## config.mk

```make
export PLATFORM = asap7
export DESIGN_NAME = serial_adder
export DESIGN_NICKNAME = d
export VERILOG_FILES = /design/src/rtl/serial_adder.sv
export SDC_FILE = /design/constraint.sdc
export NUM_CORES = 1
export LEC_CHECK = 0
export BUFFER_PORTS_ARGS = -buffer_cell BUFx2_ASAP7_75t_R
export CAP_MARGIN = 30
export CORE_MARGIN = 1
export CORE_UTILIZATION = 35
export CORNER = WC
export CTS_CLUSTER_SIZE = 25
export DETAILED_ROUTE_END_ITERATION = 8
export HOLD_SLACK_MARGIN = 8.0
export PLACE_DENSITY = 0.59
export SLEW_MARGIN = 20
export SYNTH_ARGS = -nofsm -noshare
export SYNTH_HDL_FRONTEND = slang
export SYNTH_SLANG_ARGS = --single-unit
export TNS_END_PERCENT = 100
```

## constraint.sdc

```tcl
# times in ps, capacitances in fF
create_clock -name clk -period 740 [get_ports clk]
set_input_delay 185 -clock clk [delete_from_list [all_inputs] [get_ports clk]]
set_output_delay 185 -clock clk [all_outputs]
set_load 2 [all_outputs]
```

## src/rtl/serial_adder.sv

```systemverilog
// Bit-serial adder: one full-adder cell, one result bit per clock, WIDTH+1 busy cycles.
// Define SERIAL_ADDER_SUB_EN to add a sub input selecting a-b instead of a+b.
module serial_adder #(
  parameter int WIDTH = 8
) (
  input  logic             clk,
  input  logic             rst_n,
  input  logic             start,
`ifdef SERIAL_ADDER_SUB_EN
  input  logic             sub,
`endif
  input  logic [WIDTH-1:0] a,
  input  logic [WIDTH-1:0] b,
  output logic             busy,
  output logic             done,
  output logic [WIDTH-1:0] sum,
  output logic             carry
);

  localparam int CW = $clog2(WIDTH);

  localparam logic [1:0] IDLE = 2'd0;
  localparam logic [1:0] RUN  = 2'd1;
  localparam logic [1:0] DONE = 2'd2;

  logic [1:0]       state;
  logic [WIDTH-1:0] opa;
  logic [WIDTH-1:0] opb;
  logic [WIDTH-1:0] res;
  logic             cy;
  logic [CW-1:0]    cnt;

  logic [WIDTH-1:0] b_in;
  logic             cy_init;

  // {carry, sum} of a half-adder cell
  function automatic logic [1:0] ha(input logic x, input logic y);
    return {x & y, x ^ y};
  endfunction

  logic [1:0] h1;
  logic [1:0] h2;
  logic       fa_s;
  logic       fa_c;
  logic       last;

  assign h1   = ha(opa[0], opb[0]);
  assign h2   = ha(h1[0], cy);
  assign fa_s = h2[0];
  assign fa_c = h1[1] | h2[1];
  assign last = (cnt == CW'(WIDTH - 1));

`ifdef SERIAL_ADDER_SUB_EN
  // Subtract as a + ~b + 1; the +1 enters through the carry flop.
  assign b_in    = sub ? ~b : b;
  assign cy_init = sub;
`else
  assign b_in    = b;
  assign cy_init = 1'b0;
`endif

  always_ff @(posedge clk or negedge rst_n) begin
    if (!rst_n) begin
      state <= IDLE;
      opa   <= '0;
      opb   <= '0;
      res   <= '0;
      cy    <= 1'b0;
      cnt   <= '0;
    end else begin
      unique case (1'b1)
        (state == IDLE): begin
          if (start) begin
            opa   <= a;
            opb   <= b_in;
            cy    <= cy_init;
            cnt   <= '0;
            state <= RUN;
          end
        end
        (state == RUN): begin
          res <= {fa_s, res[WIDTH-1:1]};
          opa <= opa >> 1;
          opb <= opb >> 1;
          cy  <= fa_c;
          cnt <= cnt + 1'b1;
          if (last) state <= DONE;
        end
        (state == DONE): begin
          state <= IDLE;
        end
        default: begin
          state <= IDLE;
        end
      endcase
    end
  end

  assign busy  = (state == RUN) || (state == DONE);
  assign done  = (state == DONE);
  assign sum   = res;
  assign carry = cy;

endmodule

```

==> metrics.md, run 1 <==
| Metric | Value |
|---|---|
| Htree depth | `2` |
| Most frequent cells in the layout | `35 x BUFx2, 30 x DFFASRHQNx1, 30 x TIEHIx1` |
| Fmax | `1670 MHz` |
| TritonCTS Buffers | `5` |
| Cts hold-fix bufs | `0` |
| CP max stage cell | `DFFASRHQNx1` |
| CTS tree | `built` |
| First-pass GRT wire length | `681 um` |
| Ant diodes | `0` |
| Number of global-route vias before repair | `1526` |
| Path type of the worst min-delay path | `flop to flop` |
| Setup bufs post-CTS | `0` |
| Clock buffer depth | `2` |
| Setup Total Neg Slack | `0 ps` |
| DR vias | `1560` |
| CTS sink cnt | `30` |
| TritonRoute pass-1 iters | `4` |
| Global route overflow | `0` |
| Residual DRC | `0` |
| R2R setup slack | `347 ps` |
| Die area | `103 um^2` |
| Ports | `30` |
| Nets@finish | `229` |
| Design area | `28.1 um^2` |
| Leak | `237 nW` |
| Post-Layout Cell Count | `268` |
| Yosys cell types | `28` |
| Final WS setup | `140 ps` |
| Total GRT Usage | `0.0529` |
| Standard-cell rows | `29` |
| Ratio of cells with drive above 1 in the final layout | `0.333` |
| Worst Tran Pin Value | `203 ps` |
| RSZ-0062 raised after global routing | `no` |
| Largest net degree at the start of global routing | `31` |
| DP Worst Slack | `228 ps` |
| Die X | `10.2 um` |
| Delay of the slowest cell on the worst path | `140 ps` |
| Max VDD drop | `1.35 mV` |
| Fin crit period | `600 ps` |
| Seq cells post-synth | `30` |
| Most common cell after layout, fill and taps aside | `BUFx2` |
| Worst EP arrival | `415 ps` |
| Max-cap violation count | `0` |
| Core Box Area | `63.4 um^2` |
| ANT nets after route | `0` |
| Post-Synthesis Cell Area | `23.3 um^2` |
| Result of the run | `finished clean` |
| Inst Count DP | `260` |
| Vias per inst | `5.82` |
| Synthesized instance count | `155` |
| Pwr/cell area | `6480 mW/mm^2` |
| Max FO, Critical Path | `24` |
| Max-slew headroom | `0.367` |
| IO buf count | `29` |
| Startpoint Class | `flop` |
| Post-CTS Resized | `0` |
| Worst Skew | `8.27 ps` |
| Final period util | `0.810` |
| Drt initial violations | `45` |
| Asr flop ratio synth | `1.00` |
| Initial Util | `0.368` |
| Slew Viols, Final | `0` |
| Overall routed net length | `413 um` |
| Placed instance area | `27.2 um^2` |
| Final core utilization | `0.443` |
| Post-synth top flop | `DFFASRHQNx1` |
| YS warnings | `1` |
| Post-DP HPWL | `302 um` |
| Final Hold Vio Count | `0` |
| Syn Area/Cell | `0.150 um^2` |
| CP Cell Sequence | `INVx2 > AND2x2 > OR2x2 > BUFx2` |
| Share of the yosys chip area belonging to registers | `0.488` |
| Die H | `10.2 um` |
| Setup-failing EPs final | `0` |
| Clock latency on the worst-skew pair | `76 ps` |
| Area delta synth->final | `20.4%` |
| Wire length per cell | `1.54 um` |
| Clock transition at the registers of the reported paths | `45 ps` |
| Gp weighted congestion | `0.525` |
| WP data required | `555 ps` |
| CTS Root Cell | `BUFx2` |
| Crit end category | `output port` |
| Critical setup path kind | `flop to output port` |
==> critical path, delay by kind of cell, from the launching register on <==
family	cells	cell delay [ps]
DFF	1	140
buffers and inverters	2	114
and+or+nand+nor	2	83
==> cell families after synthesis <==
family | synth area share
simple gates | 0.0932
flops | 0.488
compound gates | 0.296
other cells | 0.00188
fa+ha+maj | 0.00876
buf+inv | 0.113
==> registers in the layout, indices dropped and copies added (netlist names) <==
signal and cells:
opb 8, carry 1, sum 8, state 2, cnt 3, opa 8
==> worst paths after layout <==
kind,start,end,cells past startpoint
max,state[1],busy,4
min,carry,carry,1
max reg2reg,state[0],opa[3],4
min reg2reg,carry,carry,1
max in group asynchronous,rst_n,opa[3],1
min in group asynchronous,rst_n,sum[2],1
==> cell type report <==
class | count | area, um^2
Sequential cell | 30 | 11.4
Inverter | 29 | 1.39
Clock inverter | 1 | 0.0729
Fill cell | 349 | 35.4
Tie cell | 30 | 1.31
Clock buffer | 7 | 0.773
Timing Repair Buffer | 30 | 2.19
Tap cell | 58 | 1.69
Multi-Input combinational cell | 83 | 9.27
==> routing by layer <==
metal,share of wire,vias to the layer above,wire length (um),GRT usage
M1,-,601,-,-
M4,0.090,21,37,0.0230
M6,0,0,0,0
M5,0.044,0,18,0.0218
M3,0.47,64,194,0.0975
M7,0,-,0,0
M2,0.39,874,163,0.119
==> report_power, final <==
group | leakage [nW] | total (mW) | switching [mW] | internal, mW
combinational | 154 | 0.0854 | 0.0410 | 0.0442
sequential | 68.7 | 0.0684 | 0.00989 | 0.0585
clock | 14.3 | 0.0279 | 0.0132 | 0.0147
total | 237 | 0.182 | 0.0641 | 0.117
==> cells in the mapped netlist (2+ instances only) <==
master,number,share of area
OAI21x1,3,0.015
INVx1,27,0.051
AO22x2,2,0.013
DFFASRHQNx1,30,0.49
OAI22x1,3,0.019
BUFx2,7,0.022
AO22x1,20,0.11
BUFx3,2,0.0075
OR3x1,12,0.045
OA21x2,13,0.057
AO21x1,4,0.015
NOR2x1,3,0.011
AND2x2,2,0.0075
BUFx6f,2,0.013
OA22x2,3,0.019
NAND2x1,3,0.011
AO21x2,8,0.035
==> per-stage QoR <==
stage / hold slack (ps) / total power [mW]
global route: 86.4 / 0.190
floorplan: 81.2 / 0.146
detailed placement: 84.5 / 0.156
CTS: 84.3 / 0.183
global placement: 84.9 / 0.155
finish: 82.7 / 0.182
Note: power is estimated with default switching activity, not from simulation.
==> inputs of run 2 (changes only) <==
- ABC_AREA: not set -> 1
- PLACE_DENSITY: 0.59 -> 0.58
- clock period: 740 -> 620 ps (I/O delays scaled with it)
==> metrics.md, run 2 <==
| Metric | Value |
|---|---|
| Final WS setup | `114 ps` |
| Total power | `0.246 mW` |
| Die area | `116 um^2` |
| Seq cells post-synth | `30` |
| Nets@finish | `262` |
| Most common cell after layout, fill and taps aside | `BUFx2` |
| Overall routed net length | `422 um` |
| Fmax | `1980 MHz` |
| Placed instance area | `31.3 um^2` |
| Fillers | `429` |
| Max VDD drop | `1.73 mV` |
| Leak | `281 nW` |
| Yosys cell types | `22` |
| First-pass GRT wire length | `712 um` |
| Clock buffer depth | `2` |
| Area contributors post-synth | `DFFASRHQNx1 42%, NOR3x1 8.4%, NAND2x2 7.6%, OAI21x1 7.0%, AOI21x1 6.5%` |
| Reg2reg path depth | `5` |
| ANT nets after route | `0` |
| Post-DP HPWL | `299 um` |
| Path type of the worst min-delay path | `flop to flop` |
| Startpoint Class | `flop` |
| IO buf count | `29` |
| CP Cell Sequence | `INVx4 > NOR2x1 > OR2x2 > BUFx2` |
| Total GRT Usage | `0.0500` |
| Critical path's top delay family | `flip-flops` |
| Residual DRC | `0` |
| Post-CTS Resized | `0` |
| Max-slew headroom | `0.359` |
| Wire length per cell | `1.38 um` |
| WP data required | `465 ps` |
| Hold depth | `1` |
| Setup bufs post-CTS | `0` |
| Result of the run | `finished clean` |
| R2R setup slack | `152 ps` |
| Syn Area/Cell | `0.147 um^2` |
| Crit end category | `output port` |
| Top-area cell type share of the netlist area | `0.424` |
| Ports | `30` |
| Global route overflow | `0` |
| Setup-failing EPs final | `0` |
| Standard-cell rows | `32` |
| Ant diodes | `0` |
| Initial Util | `0.357` |
| Die X | `10.8 um` |
| RSZ-0062 raised after global routing | `no` |
| YS warnings | `1` |
| Synth top cells by count | `30 x DFFASRHQNx1, 28 x INVx1, 16 x OAI21x1` |
| Htree depth | `2` |
| Slew Viols, Final | `0` |
| DP Worst Slack | `153 ps` |
| Largest net degree at the start of global routing | `31` |
| Max-cap violation count | `0` |
| Ratio of cells with drive above 1 in the final layout | `0.306` |
| Endpoint of the worst-slack reg-to-reg timing path | `opa[1]` |
| Critical setup path kind | `flop to output port` |
| Setup Total Neg Slack | `0 ps` |
| DR vias | `1640` |
| CP Buf/Inv Count | `2` |
| Cts hold-fix bufs | `0` |
| Worst Tran Pin Value | `205 ps` |
| Post-Synthesis Cell Area | `26.8 um^2` |
| CTS tree | `built` |
| Most frequent cells in the layout | `41 x BUFx2, 30 x DFFASRHQNx1, 30 x TIEHIx1` |
| Inst Count DP | `299` |
| Crit Reg-Reg Startpoint | `state[0]` |
| TritonRoute pass-1 iters | `3` |
| Hold Startpoint | `carry` |
| Worst EP arrival | `351 ps` |
| Crit. path cell count | `4` |
| CTS Root Cell | `BUFx2` |
| Worst Skew | `5.51 ps` |
| Design area | `31.8 um^2` |
| Die H | `10.8 um` |
| Post-Layout Cell Count | `306` |
| Hold EP | `carry` |
| Synth area leader | `DFFASRHQNx1` |
| CTS sink cnt | `30` |
| Area delta synth->final | `18.6%` |
| Synthesized instance count | `182` |
| Asr flop ratio synth | `1.00` |
| Post-synth top flop | `DFFASRHQNx1` |
| Final Hold Vio Count | `0` |
| Clock latency on the worst-skew pair | `73 ps` |
| Final core utilization | `0.424` |
| Share of the yosys chip area belonging to registers | `0.424` |
| Core Box Area | `75.1 um^2` |
| Vias per inst | `5.36` |
| Max FO, Critical Path | `17` |
| Pwr/cell area | `7730 mW/mm^2` |
| CP max stage cell | `DFFASRHQNx1` |
| TritonCTS Buffers | `5` |
| Count leader, synth | `DFFASRHQNx1` |
| Clock transition at the registers of the reported paths | `41 ps` |
| Final period util | `0.816` |
| Number of global-route vias before repair | `1584` |
| Gp weighted congestion | `0.510` |
| Delay of the slowest cell on the worst path | `115 ps` |
| WHS | `84.2 ps` |
| Fin crit period | `506 ps` |
| Drt initial violations | `68` |
-- run 2: cell count changes after synthesis, moves of 6 or more --
cell,before,now
AO22x1,20,0
AOI21x1,1,15
NAND2x2,0,14
NOR3x1,0,14
OAI21x1,3,16
OA21x2,13,1
OR2x2,1,13
OR3x1,12,0
NOR2x1,3,12
AO21x2,8,0
NAND2x1,3,10
BUFx2,7,1
-- run 2: worst max path at each step --
stage                        start     end  slack, ps
final                     state[0]    busy        114
after global routing      state[0]    busy         92
after CTS                 state[0]    busy        109
after detailed placement  state[0]  opb[4]        153
after global placement    state[0]  opb[4]        160
after floorplan           state[0]    busy        234
-- run 2: area by class of cell --
| type | count | area [um^2] | share of cell area |
|---|---|---|---|
| clock buffer | 7 | 0.510 | 0.0160 |
| inverter | 31 | 1.49 | 0.0467 |
| multi-input combinational | 109 | 12.7 | 0.399 |
| sequential | 30 | 11.4 | 0.357 |
| tap | 64 | 1.87 | 0.0586 |
| tie | 30 | 1.31 | 0.0412 |
| timing repair buffer | 35 | 2.57 | 0.0806 |
-- run 2: cells by family after synthesis --
logic type               synth area share
AND/OR/NAND/NOR                     0.274
AO/OA/AOI/OAI                       0.186
buffers and inverters               0.101
flip-flops                          0.424
XOR/XNOR                          0.00598
adder cells (fa/ha/maj)           0.00761
other                             0.00163
-- run 2: routing by layer --
metal,part of all wire,vias to the layer above,wire length (um),track usage
M7,0,-,0,0
M4,0.062,23,26,0.0208
M2,0.43,907,183,0.118
M6,0,0,0,0
M3,0.45,59,189,0.0869
M1,-,651,-,-
M5,0.052,0,22,0.0224
-- run 2: power by group --
| part | leakage (nW) | switching (mW) | internal [mW] |
|---|---|---|---|
| sequential | 66.3 | 0.0148 | 0.0696 |
| clock | 6.60 | 0.0144 | 0.00886 |
| combinational | 209 | 0.0808 | 0.0572 |
==> inputs of run 3 (changes only) <==
- clock period: 620 -> 520 ps (I/O delays scaled with it)
==> metrics.md, run 3 (synthesized netlist as in run 2, its figures left out) <==
| Metric | Value |
|---|---|
| Result of the run | `finished clean` |
| Area delta synth->final | `20.3%` |
| Fin crit period | `498 ps` |
| Most common cell after layout, fill and taps aside | `BUFx2` |
| Multi-input gate area | `12.7 um^2` |
| Ratio of cells with drive above 1 in the final layout | `0.309` |
| Crit Reg-Reg Startpoint | `state[1]` |
| Htree depth | `2` |
| CTS Root Cell | `BUFx2` |
| Final period util | `0.957` |
| R2R setup slack | `101 ps` |
| Initial Util | `0.357` |
| Crit end category | `output port` |
| Max VDD drop | `2.18 mV` |
| Clock transition at the registers of the reported paths | `44 ps` |
| Clock buffer depth | `2` |
| WP data required | `390 ps` |
| Setup Total Neg Slack | `0 ps` |
| Most frequent cells in the layout | `38 x BUFx2, 30 x DFFASRHQNx1, 30 x TIEHIx1` |
| Clock latency on the worst-skew pair | `75 ps` |
| CP Capture Point | `busy` |
| Leak | `291 nW` |
| Worst Skew | `7.29 ps` |
| Final Hold Vio Count | `0` |
| Path type of the worst min-delay path | `input pin to flop` |
| Ports | `30` |
| Global route overflow | `0` |
| Standard-cell rows | `32` |
| Design area | `32.3 um^2` |
| DR vias | `1634` |
| Total power | `0.307 mW` |
| Max-slew headroom | `0.326` |
| Post-DP HPWL | `306 um` |
| CTS tree | `built` |
| Nets@finish | `262` |
| Critical setup path kind | `flop to output port` |
| Vias per inst | `5.32` |
| Slew Viols, Final | `0` |
| Die X | `10.8 um` |
| IO buf count | `29` |
| M2 GRT Util | `0.111` |
| Residual DRC | `0` |
| Gp weighted congestion | `0.501` |
| Most Crowded Layer GR | `M2` |
| Fmax | `2010 MHz` |
| Max-cap violation count | `0` |
| Number of global-route vias before repair | `1585` |
| Setup crit start | `state[0]` |
| Reg2reg path depth | `5` |
| Post-CTS Resized | `0` |
| Pwr/cell area | `9520 mW/mm^2` |
| Max FO, Critical Path | `17` |
| Fillers | `429` |
| M3 Use GR | `0.0922` |
| Placed instance area | `31.4 um^2` |
| WL M3 | `202 um` |
| Inst Count DP | `299` |
| Die H | `10.8 um` |
| Die area | `116 um^2` |
| Post-Layout Cell Count | `307` |
| WHS | `78.8 ps` |
| Wl on M2 | `177 um` |
| Total GRT Usage | `0.0497` |
| Core Box Area | `75.1 um^2` |
| Largest net degree at the start of global routing | `31` |
| ANT nets after route | `0` |
| Drt initial violations | `42` |
| FF+latch area | `11.4 um^2` |
| Worst EP arrival | `368 ps` |
| Cts hold-fix bufs | `0` |
| Setup-failing EPs final | `0` |
| First-pass GRT wire length | `706 um` |
| Detail Route M4 WL | `28 um` |
| M4 Usage GRT | `0.0204` |
| TritonCTS Buffers | `5` |
| CTS sink cnt | `30` |
| Overall routed net length | `432 um` |
| Endpoint of the worst-slack reg-to-reg timing path | `opa[1]` |
| Startpoint Class | `flop` |
| TritonRoute pass-1 iters | `3` |
| Setup bufs post-CTS | `0` |
| RSZ-0062 raised after global routing | `no` |
| Wire length per cell | `1.41 um` |
| Ant diodes | `0` |
| Worst Tran Pin Value | `216 ps` |
## run 3: per-layer routing
metal / share of wire / up-vias
M7: 0 / -
M6: 0 / 0
M5: 0.053 / 0
M4: 0.065 / 22
M3: 0.47 / 56
M2: 0.41 / 904
M1: - / 652
## run 3: worst min-delay path by stage
stage | to | slack (ps) | cells after the start | start
after detailed placement | carry | 85 | 1 | carry
after CTS | opa[7] | 77 | 3 | a[7]
final | opa[7] | 79 | 3 | a[7]
after floorplan | carry | 81 | 1 | carry
after global routing | opa[7] | 74 | 3 | a[7]
after global placement | carry | 85 | 1 | carry
## run 3: worst max-delay path, cell delays in order (launching register included)
cell,delay (ps)
DFFASRHQNx1,118
INVx4,52
NAND2x2,27
INVx1,24
OR2x2,37
BUFx2,33
## run 3: through the flow
stage | setup WS, ps | util
finish | 22.4 | 0.430
global route | 3.43 | 0.430
CTS | 17.9 | 0.430
detailed placement | 107 | 0.418
global placement | 109 | 0.418
floorplan | 159 | -
## run 3: final cells by class
cell class | count | area share
repair buffers | 35 | 0.0818
clock buffers | 8 | 0.0276
multi-input cells | 109 | 0.394
inverters | 31 | 0.0461
flip-flops and latches | 30 | 0.352
tie cells | 30 | 0.0407
well taps | 64 | 0.0578
## run 3: where the power goes
group	switching [mW]	internal [mW]
Clock	0.0187	0.0228
Combinational	0.0958	0.0687
Sequential	0.0179	0.0830
